**config.mk**
```make
export PLATFORM = ihp-sg13g2
export DESIGN_NAME = spi_result_readout
export DESIGN_NICKNAME = d
export VERILOG_FILES = /design/src/rtl/spi_result_readout.sv
export SDC_FILE = /design/constraint.sdc
export NUM_CORES = 1
export LEC_CHECK = 0
export BUFFER_PORTS_ARGS = -buffer_cell sg13g2_buf_2
export CAP_MARGIN = 20
export CORE_MARGIN = 20
export CORE_UTILIZATION = 54
export DETAILED_ROUTE_END_ITERATION = 8
export PLACE_DENSITY = 0.95
export SLEW_MARGIN = 20
export SYNTH_ARGS = -nofsm -noshare
export SYNTH_HDL_FRONTEND = slang
export SYNTH_SLANG_ARGS = --single-unit
```
**constraint.sdc**
```tcl
create_clock -name clk -period 2.7 [get_ports clk]
set_input_delay 0.27 -clock clk [delete_from_list [all_inputs] [get_ports clk]]
set_output_delay 0.27 -clock clk [all_outputs]
set_load 0.05 [all_outputs]
```
**src/rtl/spi_result_readout.sv**
```systemverilog
// SPI mode-0 slave serving a bank of 8-bit result registers.
// All SPI pins are oversampled in the clk domain. A frame is one address
// byte followed by any number of auto-incrementing data bytes.
module spi_result_readout #(
  parameter int NUM_REGS    = 16,
  parameter int ADDR_W      = 4,
  parameter int SYNC_STAGES = 2
) (
  input  logic                  clk,
  input  logic                  nRst,
  input  logic                  sck,
  input  logic                  nCS,
  input  logic                  mosi,
  output logic                  miso,
  input  logic [8*NUM_REGS-1:0] regData,
  output logic                  rdStrobe,
  output logic [ADDR_W-1:0]     rdAddr,
  output logic                  frameErr
);
  localparam int S = SYNC_STAGES;

  typedef enum logic [1:0] {IDLE, ADDR, DATA} state_t;

  logic [S-1:0]      sck_s, ncs_s, mosi_s, flush_s;
  logic              sck_rise, sck_fall, cs_hi, mosi_b;
  state_t            state;
  logic [2:0]        bit_cnt;
  logic [6:0]        mosi_sr;
  logic [7:0]        miso_sr;
  logic              hold, armed;
  logic [ADDR_W-1:0] addr, load_addr;
  logic [7:0]        shifted, load_data;

  // Synchronizers; flush_s marks when the chains hold real pin samples,
  // so a low nCS seen right after reset is not mistaken for a new frame.
  always_ff @(posedge clk) begin
    if (!nRst) begin
      sck_s   <= '0;
      ncs_s   <= '1;
      mosi_s  <= '0;
      flush_s <= '0;
    end else begin
      sck_s   <= {sck_s[S-2:0], sck};
      ncs_s   <= {ncs_s[S-2:0], nCS};
      mosi_s  <= {mosi_s[S-2:0], mosi};
      flush_s <= {flush_s[S-2:0], 1'b1};
    end
  end

  assign sck_rise = sck_s[S-2] & ~sck_s[S-1];
  assign sck_fall = ~sck_s[S-2] & sck_s[S-1];
  assign cs_hi    = ncs_s[S-1];
  assign mosi_b   = mosi_s[S-1];

  // Address of the register to load on this byte boundary, and its value
  // (out-of-range addresses read as zero).
  always_comb begin
    shifted   = {mosi_sr, mosi_b};
    load_addr = (state == ADDR) ? ADDR_W'(shifted) : addr + ADDR_W'(1);
    load_data = 8'h00;
    for (int i = 0; i < NUM_REGS; i++)
      if (load_addr == ADDR_W'(i)) load_data = regData[8*i +: 8];
  end

  // Frame FSM with shift registers and registered outputs. miso is updated
  // together with miso_sr so it follows the new MSB one clock after the edge.
  always_ff @(posedge clk) begin
    if (!nRst) begin
      state    <= IDLE;
      bit_cnt  <= '0;
      mosi_sr  <= '0;
      miso_sr  <= '0;
      hold     <= 1'b0;
      armed    <= 1'b0;
      addr     <= '0;
      miso     <= 1'b0;
      rdStrobe <= 1'b0;
      rdAddr   <= '0;
      frameErr <= 1'b0;
    end else begin
      rdStrobe <= 1'b0;
      frameErr <= 1'b0;
      armed    <= cs_hi & flush_s[S-1];
      case (state)
        IDLE: begin
          // Only a falling nCS (high seen after the flush) opens a frame.
          if (armed && !cs_hi) state <= ADDR;
        end
        default: begin
          if (cs_hi) begin
            // nCS release wins over any coincident sck edge.
            state    <= IDLE;
            frameErr <= (bit_cnt != 3'd0);
            bit_cnt  <= '0;
            mosi_sr  <= '0;
            miso_sr  <= '0;
            hold     <= 1'b0;
            miso     <= 1'b0;
          end else if (sck_rise) begin
            mosi_sr <= shifted[6:0];
            bit_cnt <= bit_cnt + 3'd1;
            if (bit_cnt == 3'd7) begin
              // Byte boundary: snapshot the next register and hold its MSB
              // through the following fall.
              state    <= DATA;
              addr     <= load_addr;
              rdAddr   <= load_addr;
              rdStrobe <= 1'b1;
              miso_sr  <= load_data;
              miso     <= load_data[7];
              hold     <= 1'b1;
            end
          end else if (sck_fall && state == DATA) begin
            if (hold) begin
              hold <= 1'b0;
            end else begin
              miso_sr <= {miso_sr[6:0], 1'b0};
              miso    <= miso_sr[6];
            end
          end
        end
      endcase
    end
  end

endmodule
```
=== After elaboration in Yosys (flattened, before gate mapping) ===
Cells that the tools add are included.

* Bits in registers: 32
* Input port bits: 133
* Output and inout bits: 7

* Equality and inequality tests: 21
* Mux-type cells: 42
* Bitwise gates (word level): 9
* Reduce and logical (&&, ||, !) cells: 17
* $add $sub $neg: 2

{| class="wikitable"
|+ Operator list
! cell !! number
|-
| $mux 8 || 16
|-
| $mux 7 || 5
|-
| $eq 4x4->1 const B || 8
|-
| $eq 4x3->1 const B || 4
|-
| $mux 3 || 4
|-
| $reduce_bool 3->1 || 4
|-
| $mux 1 || 11
|-
| $mux 2 || 5
|-
| $eq 4x2->1 const B || 2
|-
| $reduce_and 4->1 || 2
|-
| $not 1->1 || 6
|-
| $reduce_and 3->1 || 2
|-
| $add 4x1->4 const B || 1
|-
| $eq 4x1->1 const B || 1
|-
| $logic_not 4->1 || 1
|-
| $mux 4 || 1
|-
| $reduce_or 4->1 || 1
|-
| $add 3x1->3 const B || 1
|-
| $and 1x1->1 || 3
|-
| $eq 3x3->1 const B || 1
|-
| $ne 3x2->1 const B || 1
|-
| $ne 3x3->1 const B || 1
|-
| $reduce_or 3->1 || 1
|-
| $eq 2x1->1 const B || 1
|-
| 7 further kinds || 8
|}

=== Depth between registers and ports, before layout ===
Gate-level depths: netlist of the first run.

* Depth after elaboration: 22
* Gate-level depth with buffers: 10
* Mapped depth without buffers: 7

=== Worst setup path before layout of the first run ===
Ideal clock, no wire load.

* Kind: flip-flop to flip-flop
* From: register addr[0]
* To: register miso_sr[1]
* Arrival time: 1.447 ns
* Path buffers: 1
* Data required time: 2.562 ns
* Library setup time: 0.138 ns
* Slack: 1.115 ns
* Period minus slack after synthesis: 1.585 ns
* Cell stages (with the launch flop): 9
* Path through: dfrbpq_1 buf_8 and2_1 xnor2_1 a221oi_1 a221oi_1 a21o_1 and4_1 a221oi_1

* Word-level cells in the longest chain between the ends: 22
* Elaborated cells between the ends (all ways): 37
* Classes of those cells: 1 x add/sub; 15 x eq/ne; 20 x mux; 1 x reduce/logical

{| class="wikitable"
|+ RTL lines
! element !! RTL line !! RTL
|-
| start: declaration || 31 || <nowiki>logic [ADDR_W-1:0] addr, load_addr;</nowiki>
|-
| start signal: assignment || 106 || <nowiki>addr <= load_addr;</nowiki>
|-
| $add 4x1->4 (*) || 59 || <nowiki>load_addr = (state == ADDR) ? ADDR_W'(shifted) : addr + ADDR_W'(1);</nowiki>
|-
| $mux 4 (*) || 59 ||
|-
| $logic_not 4->1 || 62 || <nowiki>if (load_addr == ADDR_W'(i)) load_data = regData[8*i +: 8];</nowiki>
|-
| $mux 8 (15 in series) || 62 ||
|-
| $mux 8 (*) || 62 ||
|-
| $mux 7 (*) || 102 || <nowiki>if (bit_cnt == 3'd7) begin</nowiki>
|-
| $mux 7 (*) || 99 || <nowiki>end else if (sck_rise) begin</nowiki>
|-
| $mux 7 (*) || 90 || <nowiki>if (cs_hi) begin</nowiki>
|-
| end signal: assignment || 109 || <nowiki>miso_sr <= load_data;</nowiki>
|-
| end signal: assignment || 117 || <nowiki>miso_sr <= {miso_sr[6:0], 1'b0};</nowiki>
|-
| end: declaration || 29 || <nowiki>logic [7:0] miso_sr;</nowiki>
|}

Every way passes the cells marked *; elsewhere a longest branch is shown, timed or not. The select of a mux whose other input is x is not followed.
A chain may end at the register's enable or synchronous reset.

=== Final worst setup path of the first run ===
* From: register state[0]
* To: register miso_sr[3]

* Word-level cells in the longest chain between the ends: 22
* Elaborated cells between the ends (all ways): 43
* Classes of those cells: 17 x eq/ne; 20 x mux; 1 x bitwise; 5 x reduce/logical

{| class="wikitable"
|+ RTL lines
! element !! RTL line !! RTL
|-
| start: declaration || 26 || <nowiki>state_t state;</nowiki>
|-
| start signal: assignment || 69 || <nowiki>state <= IDLE;</nowiki>
|-
| start signal: assignment || 87 || <nowiki>if (armed && !cs_hi) state <= ADDR;</nowiki>
|-
| start signal: assignment || 92 || <nowiki>state <= IDLE;</nowiki>
|-
| $eq 2x1->1 || 59 ||
|-
| $mux 4 || 59 ||
|-
| $logic_not 4->1 || 62 ||
|-
| $mux 8 (16 in series) || 62 ||
|-
| $mux 7 || 102 ||
|-
| $mux 7 || 99 ||
|-
| $mux 7 || 90 ||
|}

Parallel ways exist; a longest one is shown, timed or not. The select of a mux whose other input is x is not followed.

==> results of run 1 <==
==> sequential cells by signal, indices dropped and copies added, names as in the netlist <==
name      cells
rdStrobe      1
hold          1
flush_s       2
frameErr      1
ncs_s         2
mosi_sr       3
armed         1
state         2
bit_cnt       3
sck_s         2
addr          4
miso          1
mosi_s        2
miso_sr       7
==> final timing paths <==
check | startpoint | end | slack [ns] | depth (start not counted)
worst max-delay path | state[0]$_SDFFE_PN0P_ | miso_sr[3]$_SDFFE_PN0P_ | 0.72 | 9
worst min-delay path | sck | sck_s[0]$_SDFF_PN0_ | 0.21 | 2
worst max register to register | state[0]$_SDFFE_PN0P_ | miso_sr[3]$_SDFFE_PN0P_ | 0.72 | 9
worst min register to register | mosi_s[0]$_SDFF_PN0_ | mosi_s[1]$_SDFF_PN0_ | 0.26 | 1
==> metrics by stage <==
step | hold WS [ns] | std cells | setup WS, ns | total power (uW)
finish | 0.2079 | 562 | 0.7210 | 985.7
global route | 0.1909 | 562 | 0.6500 | 1018
CTS | 0.1956 | 562 | 0.7942 | 988.7
detailed placement | 0.2550 | 553 | 0.8155 | 760.6
global placement | 0.2514 | 553 | 0.8810 | 758.4
floorplan | 0.2490 | 410 | 1.115 | 686.3
==> layout make-up <==
type,count,area [um2]
flip-flops and latches,32,1568
repair buffers,173,1510
tie cells,32,232.2
clock buffers,9,130.6
fillers,431,2094
inverters,15,81.65
multi-input cells,301,3094
==> cells in the final DEF (no fill, tap or decap), types with 3 or more instances in the layout <==
master / netlist / layout
a21o_1: 8 / 8
a21oi_1: 26 / 26
a221oi_1: 17 / 17
a22oi_1: 39 / 39
and2_1: 16 / 16
and3_1: 10 / 10
and4_1: 6 / 6
buf_1: 18 / 33
buf_2: 10 / 140
buf_4: 1 / 9
dfrbpq_1: 32 / 32
inv_1: 15 / 15
mux2_1: 11 / 11
nand2_1: 22 / 22
nand2b_1: 13 / 13
nand3_1: 29 / 29
nand3b_1: 3 / 3
nand4_1: 12 / 12
nor2_1: 27 / 27
nor2b_1: 5 / 5
nor3_1: 11 / 11
nor4_1: 5 / 5
o21ai_1: 29 / 29
or2_1: 3 / 3
tiehi: 1 / 32
==> worst reg2reg max path: cells and delay by family, from the launching register on <==
kind | cells | stage delay [ns]
compound gates | 3 | 0.42
buf+inv | 3 | 0.55
flops | 1 | 0.22
mux | 1 | 0.30
simple gates | 2 | 0.35
==> power by group <==
group          internal, uW  switching, uW  total, uW
Sequential              644           2.11        646
Combinational          65.0           47.0        112
Clock                   122            106        228
==> metal layers <==
layer	part of all wire, %	vias up	track usage, %
Metal3	39	267	16.56
Metal1	-	1773	-
Metal5	0.030	-	0
Metal2	52	1700	33.64
Metal4	9.6	2	1.185
==> logic make-up after synthesis <==
kind of cell	synth area share (%)
and+or+nand+nor	30.54
other	0.1449
AOI/OAI and AO/OA	25.95
buffers and inverters	6.811
muxes	4.384
xor gates and xnor gates	0.8695
DFF	31.30
==> cells in the mapped netlist (6+ instances only) <==
| cell | number |
|---|---|
| dfrbpq_1 | 32 |
| a21o_1 | 8 |
| nand2b_1 | 13 |
| nand4_1 | 12 |
| and4_1 | 6 |
| nor3_1 | 11 |
| nand3_1 | 29 |
| nand2_1 | 22 |
| a22oi_1 | 39 |
| buf_2 | 10 |
| buf_1 | 18 |
| o21ai_1 | 29 |
| and2_1 | 16 |
| and3_1 | 10 |
| nor2_1 | 27 |
| inv_1 | 15 |
| a221oi_1 | 17 |
| a21oi_1 | 26 |
| mux2_1 | 11 |
==> results by group, run 1 <==
Timing
  – Slew headroom: about 77%
  – Hold Fails Final Rpt: 0
  – FMAX: 505.3 MHz
  – Max-fanout violation count: 0
  – Period minus WS final: slightly below 2 ns
  – Setup TNS Final: 0 ns
  – Setup Skew: 0.004408 ns
  – Final Cycle Share: 73.30%
  – Worst slew pin tran: roughly 0.58 ns
  – Final Max Tran Viols: 0
  – RSZ-0062 raised after global routing: false
  – Final setup viols: 0

Power and ir drop
  – Pwr/cell area: 149.0 nW/um2
  – Max VDD drop: 2527 uV
  – Leak: 0.1668 uW

Floorplanning
  – Core Footprint: roughly 8700 um2
  – Row Count: 24
  – Die width: 136.3 um
  – Top Ports: 140
  – Tapcell Cnt: 0
  – Die height: 136.3 um
  – Die area: 18,580 um2
  – Initial Utilization: 57.52%

Yosys
  – Cell Area, Synth: 5010 um2
  – Mean post-synth cell area: about 13 um2
  – Sequential fraction of the synthesis area: 31.30%
  – Synth top area cells: dfrbpq_1 31%, a22oi_1 8.4%, nand3_1 5.3%, o21ai_1 5.3%, a221oi_1 4.9%
  – Mapped Cells: ~380
  – Cell variety after synth: 32
  – Primary FF master, synth: dfrbpq_1
  – Synth warn: 1
  – Post-synth top area share: 31.30%
  – Area leader, netlist: dfrbpq_1
  – Yosys reg bits: 32

Route
  – Final Routed Wirelength: 16,510 um
  – Metal3 wire length: 6371 um
  – Post-DRT Antenna Nets: 0
  – Metal4 Wirelength: 1584 um
  – DRT Pass-1 Iters: 4
  – Vias post-DR: between 3,000 and 4,000
  – Vias per cell: 6.658
  – DRT Metal2 WL: 8545 um
  – Post-route DRC violation count: 0
  – Routed length per instance: 29.37 um
  – Detailed Route Iter0 Violations: 391

Clock tree
  – CTS sink count: 32
  – Cts hold-fix bufs: 0
  – Setup bufs post-CTS: 0
  – Worst-skew pair later-pin latency: between 0.2 and 0.25 ns
  – CTS Root Buffer Type: buf_4
  – TritonCTS Buffers: 9
  – CTS H-tree depth: 3
  – CTS tree: built
  – Worst-path clk slew: 0.04 ns
  – CTS Buffer Depth: 2
  – Post-CTS Resized: 0

Placed design
  – HPWL after DPL: 13,990 um
  – Global placer's final weighted congestion: roughly 0.56
  – Input/output buffers: around 140
  – Placed Area: roughly 6500 um2

Critical path
  – Crit path max-delay cell type: mux2_1
  – CP Capture Type: flip-flop
  – Slowest Stage Delay on Critical Path: 0.30 ns
  – Startpoint types: flip-flop
  – WP data required: 2.79 ns
  – CP most frequent cell: buf_1
  – CP Buf/Inv Count: 3
  – CP cell instances: nor2b_2 -> buf_1 -> mux2_1 -> buf_1 -> buf_1 -> a221oi_1 -> o21ai_1 -> nor4_1 -> a21oi_1
  – Crit-path max FO: 8
  – Crit path max-delay family: buffers and inverters
  – CP Class: reg -> reg
  – CP Data Arrival Time: 2.06 ns

Flow run
  – MaxCap Viol Count: 0

Layout
  – Diode count: 0
  – Area delta synth->final: 32.05%
  – Share of cells above drive strength 1: 27.40%
  – Utilization after layout: 75.96%
  – Design area: 6615 um2
  – Layout Nets: ~700

Global route
  – GRT Total Usage: 12.28%
  – Antenna violations before repair: 0
  – Remaining Overflow, GRT: 0
  – Global-route wire length before repair: 24,610 um
  – Vias in the first global route: 3,489
  – Largest net degree at the start of global routing: 9

Status
  – Run status: completed

Worst hold path
  – Worst hold path class: in -> reg
No activity file was read; power rests on OpenSTA's default activity.
==> run 2, diff against run 1 <==
- CORE_UTILIZATION: 54 -> 45
- PLACE_DENSITY: 0.95 -> 0.85
- clock period: 2.7 -> 1.8 ns (I/O delays scaled with it)
==> run 2 against run 1 <==
Critical path type unchanged; register-to-register slack got worse by 0.59 ns; worst hold slack got worse by 0.095 ns; sequential power increased by 50%.
==> results by group, run 2 (same netlist as run 1, synthesis figures left out) <==
Clock tree
  – Cts hold-fix bufs: 0
  – CTS Root Buffer Type: buf_4
  – Worst-path clk slew: around 0.040 ns
  – CTS tree: built
  – CTS H-tree depth: 3
  – TritonCTS Buffers: 9
  – CTS Buffer Depth: 2
  – CTS sink count: 32
  – Worst-skew pair later-pin latency: approximately 0.22 ns

Critical path
  – Worst reg2reg path depth: 9
  – Reg-to-reg critical path startpoint: state[0]$_SDFFE_PN0P_
  – CP Capture Type: flip-flop
  – Reg2reg end: miso_sr[1]$_SDFFE_PN0P_
  – Flop2flop setup slack: around 0.13 ns
  – CP Data Arrival Time: 1.75 ns
  – Crit-path max FO: 7
  – WP data required: between 1.5 and 2 ns
  – CP Class: reg -> reg
  – Startpoint types: flip-flop

Timing
  – FMAX: 599.6 MHz
  – Final Cycle Share: between 90% and 100%
  – Worst slew pin tran: 0.5442 ns
  – Max-fanout violation count: 0
  – Hold Fails Final Rpt: 0
  – Final setup viols: 0
  – Slew headroom: approximately 78%
  – Setup Skew: 0.009819 ns
  – Period minus WS final: 1.668 ns
  – RSZ-0062 raised after global routing: false
  – Final Max Tran Viols: 0
  – Setup TNS Final: 0 ns

Route
  – Detailed Route Iter0 Violations: 392
  – Vias post-DR: approximately 3,800
  – Routed length per instance: 28.60 um
  – Post-route DRC violation count: 0
  – DRT Pass-1 Iters: 5
  – Final Routed Wirelength: ~17,000 um
  – Vias per cell: approximately 6.5
  – Post-DRT Antenna Nets: 0

Flow run
  – MaxCap Viol Count: 0

Power and ir drop
  – Pwr/cell area: 218.7 nW/um2
  – Leak: 0.2783 uW
  – Max VDD drop: 5251 uV

Worst hold path
  – Worst hold path class: in -> reg
  – WHS Endpoint: sck_s[0]$_SDFF_PN0_
  – Worst hold start: sck
  – Min-Delay Path Depth: 2

Global route
  – Antenna violations before repair: 0
  – Vias in the first global route: 3,509
  – Global-route wire length before repair: 24,870 um
  – GRT Total Usage: 10.46%
  – Remaining Overflow, GRT: 0
  – Largest net degree at the start of global routing: 9

Layout
  – Regs by FF count: miso_sr x7, addr x4
  – Area delta synth->final: 35.17%
  – Number of flip-flops under the largest register name: 7
  – Top reg by flops: miso_sr
  – Commonest non-fill, non-tap cell in the layout: buf_2
  – Final non-filler cell total: 578
  – Layout Nets: 713
  – Filler cells: slightly above 600
  – Diode count: 0
  – Share of cells above drive strength 1: between 20% and 30%
  – Commonest cells after routing, fill and taps aside: 142 x buf_2, 45 x buf_1, 39 x a22oi_1

Placed design
  – Placed Cells: around 570
  – Input/output buffers: 139
  – HPWL after DPL: around 14,000 um
  – Global placer's final weighted congestion: ~0.57

Floorplanning
  – Tapcell Cnt: 0
  – Die area: approximately 21,000 um2
  – Row Count: 27
  – Core Footprint: 10,730 um2
  – Die width: 145.5 um
  – Top Ports: 140
  – Initial Utilization: 46.69%
  – Die height: about 150 um

Status
  – Run status: completed
==> run 2: stage by stage <==
step	hold slack (ns)	total power, uW	instance area, um2	utilization (%)	setup WS [ns]
CTS	0.1082	1484	6744	62.86	0.08028
finish	0.1131	1481	6771	63.12	0.1321
global route	0.09706	1531	6771	63.12	0.03035
floorplan	0.2122	1029	5235	-	0.2148
global placement	0.2508	1138	6613	61.64	0.09679
detailed placement	0.2538	1141	6613	61.64	0.09256
==> run 2: where the power goes <==
group / switching, uW / internal [uW]
clock: 163 / 182
combinational: 68.6 / 97.6
sequential: 3.09 / 965
total: 235 / 1250
==> run 2: what timing repair did <==
item | 4_1_cts | 5_1_grt
gates resized for setup | 0 | 2
setup buffers | 0 | 2
setup endpoints to repair | 0 | 2
==> run 2: worst max-delay path, cell delays in order (launching register included) <==
cell	delay, ns
dfrbpq_1	0.22
nor2b_2	0.24
mux2_1	0.31
buf_2	0.15
buf_1	0.14
nand2_1	0.06
nand2_1	0.05
a21oi_1	0.08
and4_1	0.18
a221oi_1	0.09
==> run 2: layout make-up <==
type | instances | area, um2 | share of cell area (%)
Inverter | 15 | 81.65 | 1.206
Sequential cell | 32 | 1568 | 23.15
Tie cell | 32 | 232.2 | 3.430
Timing Repair Buffer | 189 | 1653 | 24.41
Multi-Input combinational cell | 301 | 3106 | 45.87
Clock buffer | 9 | 130.6 | 1.929
==> run 2: routing by layer <==
metal / wire [um] / global-route usage (%) / vias to the layer above
Metal3: 6442 / 14.61 / 235
Metal2: 8750 / 28.75 / 1714
Metal5: 56 / 0 / -
Metal1: - / - / 1809
Metal4: 1284 / 0.3259 / 11
==> run 2: worst max-delay path by stage <==
stage                          start                 endpoint  cells past startpoint
2_1_floorplan   addr[0]$_SDFFE_PN0P_  miso_sr[1]$_SDFFE_PN0P_                      8
3_3_place_gp   state[0]$_SDFFE_PN0P_  miso_sr[3]$_SDFFE_PN0P_                      8
3_5_place_dp   state[0]$_SDFFE_PN0P_  miso_sr[3]$_SDFFE_PN0P_                      8
4_1_cts        state[0]$_SDFFE_PN0P_  miso_sr[3]$_SDFFE_PN0P_                      8
5_1_grt         addr[2]$_SDFFE_PN0P_  miso_sr[6]$_SDFFE_PN0P_                      9
6_report       state[0]$_SDFFE_PN0P_  miso_sr[1]$_SDFFE_PN0P_                      9
==> run 3, diff against run 2 <==
- CORE_ASPECT_RATIO: not set -> 0.75
==> run 3 against run 2 <==
Register-to-register slack got worse by 0.03 ns; critical endpoint is now miso_sr[5]$_SDFFE_PN0P_; worst setup slack worse by 0.030 ns; global-route usage decreased by 0.072 points; design area decreased by 0.88%; critical path type unchanged.
==> results by group, run 3 (same netlist as run 1, synthesis figures left out) <==
Floorplanning
  – Die width: 161.8 um
  – Die height: 131.4 um
  – Top Ports: 140
  – Row Count: 23
  – Core Footprint: 10,560 um2
  – Tapcell Cnt: 0
  – Die area: 21,260 um2
  – Initial Utilization: 47.45%

Layout
  – Utilization after layout: a little under two thirds
  – Filler cells: 580
  – Commonest non-fill, non-tap cell in the layout: buf_2
  – Design area: 6711 um2
  – Final non-filler cell total: roughly 570
  – Layout Nets: 709
  – Top reg by flops: miso_sr
  – Number of flip-flops under the largest register name: 7
  – Commonest cells after routing, fill and taps aside: 144 x buf_2, 41 x buf_1, 39 x a22oi_1
  – Regs by FF count: miso_sr x7, addr x4
  – Diode count: 0
  – Share of cells above drive strength 1: 27.70%
  – Area delta synth->final: 33.97%

Global route
  – Global-route wire length before repair: 24,820 um
  – Antenna violations before repair: 0
  – Remaining Overflow, GRT: 0
  – GRT Total Usage: 10.39%
  – Largest net degree at the start of global routing: 9
  – Vias in the first global route: 3,580

Critical path
  – CP Class: reg -> reg
  – Slowest Stage Delay on Critical Path: 0.25 ns
  – CP most frequent cell: buf_1
  – Instance count on the critical path: 9
  – CP Buf/Inv Count: 3
  – CP Capture Type: flip-flop
  – Crit-path max FO: 7
  – Crit path max-delay cell type: mux2_2
  – CP Data Arrival Time: 1.80 ns
  – Worst reg2reg path depth: 9
  – WP data required: roughly 1.9 ns
  – Startpoint types: flip-flop
  – CP cell instances: nor2b_2 -> buf_1 -> mux2_2 -> buf_1 -> buf_1 -> a22oi_1 -> nand2_1 -> a221oi_1 -> a21oi_1
  – Crit path max-delay family: buffers and inverters

Placed design
  – Placed Cells: 565
  – Placed Area: 6579 um2
  – Input/output buffers: 139
  – Global placer's final weighted congestion: 0.5932
  – HPWL after DPL: between 10,000 and 15,000 um

Timing
  – Setup Skew: around 0.0062 ns
  – Setup TNS Final: 0 ns
  – Minimum hold slack: 0.09191 ns
  – Final setup viols: 0
  – Max-fanout violation count: 0
  – Final Max Tran Viols: 0
  – Final Cycle Share: 94.31%
  – Hold Fails Final Rpt: 0
  – FMAX: 589.1 MHz
  – Slew headroom: 81.69%
  – Period minus WS final: 1.698 ns
  – Worst slew pin tran: 0.4591 ns
  – RSZ-0062 raised after global routing: false

Clock tree
  – Setup bufs post-CTS: 0
  – CTS sink count: 32
  – TritonCTS Buffers: 9
  – Cts hold-fix bufs: 0
  – Worst-path clk slew: 0.04 ns
  – CTS tree: built
  – CTS H-tree depth: 3
  – CTS Buffer Depth: 2
  – CTS Root Buffer Type: buf_4
  – Worst-skew pair later-pin latency: 0.22 ns

Power and ir drop
  – Share of power burned in registers: 65.9%
  – Leak: roughly 0.27 uW
  – Pint: roughly 1200 uW
  – Pwr/cell area: between 200 and 250 nW/um2
  – Switching Share: between 10% and 20%
  – Logic pwr share: 11.0%
  – Max VDD drop: 4943 uV
  – Switch Pwr: ~230 uW
  – Clock network fraction of total power: 23.1%

Route
  – Post-DRT Antenna Nets: 0
  – Post-route DRC violation count: 0
  – Routed length per instance: 28.38 um
  – Final Routed Wirelength: 16,290 um
  – Detailed Route Iter0 Violations: 244
  – Vias post-DR: approximately 3,600
  – DRT Pass-1 Iters: 4
  – Vias per cell: ~6.3

Worst hold path
  – Min-Delay Path Depth: 1
  – Worst hold path class: in -> reg

Status
  – Run status: completed

Flow run
  – MaxCap Viol Count: 0
==> run 3: what timing repair did <==
action | CTS | global route
resized for setup | 0 | 1
setup endpoints to repair | 0 | 1
hold endpoints to repair | 0 | 0
==> run 3: cell type report <==
class,count,area (um2),share of cell area [%]
timing repair buffer,185,1604,23.90
inverter,15,81.65,1.217
tie,32,232.2,3.460
clock buffer,9,130.6,1.946
multi-input combinational,301,3095,46.12
sequential,32,1568,23.36
==> run 3: power groups by stage <==
stage                     combinational [uW]  clock, uW  sequential [uW]
after floorplan                         51.5          0              978
after global placement                   155          0              979
after detailed placement                 158          0              979
after CTS                                159        349              969
after global routing                     176        377              969
final                                    162        340              969
==> run 3: worst register-to-register path, delay by kind of cell, from the launching register on <==
| kind | cells | stage delay [ns] |
|---|---|---|
| AO/OA/AOI/OAI | 3 | 0.36 |
| buffers and inverters | 3 | 0.43 |
| flip-flops | 1 | 0.23 |
| multiplexers | 1 | 0.25 |
| AND/OR/NAND/NOR | 2 | 0.31 |
==> run 3: metal layers <==
metal   global-route usage [%]  up-vias  wire length (um)
Metal2                   26.96     1658              8469
Metal1                       -     1796                 -
Metal5                       0        -                 0
Metal4                  0.1921        0               959
Metal3                   15.74      179              6860
==> run 3: final timing paths <==
kind / start / to / slack [ns]
hold / removal: nRst / flush_s[0]$_DFF_P_ / 0.09
setup reg to reg: state[0]$_SDFFE_PN0P_ / miso_sr[5]$_SDFFE_PN0P_ / 0.10
setup / recovery: state[0]$_SDFFE_PN0P_ / miso_sr[5]$_SDFFE_PN0P_ / 0.10
hold reg to reg: mosi_s[0]$_SDFF_PN0_ / mosi_s[1]$_SDFF_PN0_ / 0.26
==> run 3: metrics by stage <==
stage	setup slack [ns]	total power [uW]
floorplan	0.2148	1029
global placement	0.2107	1135
detailed placement	0.1397	1138
CTS	0.1249	1476
global route	0.002476	1522
finish	0.1025	1471
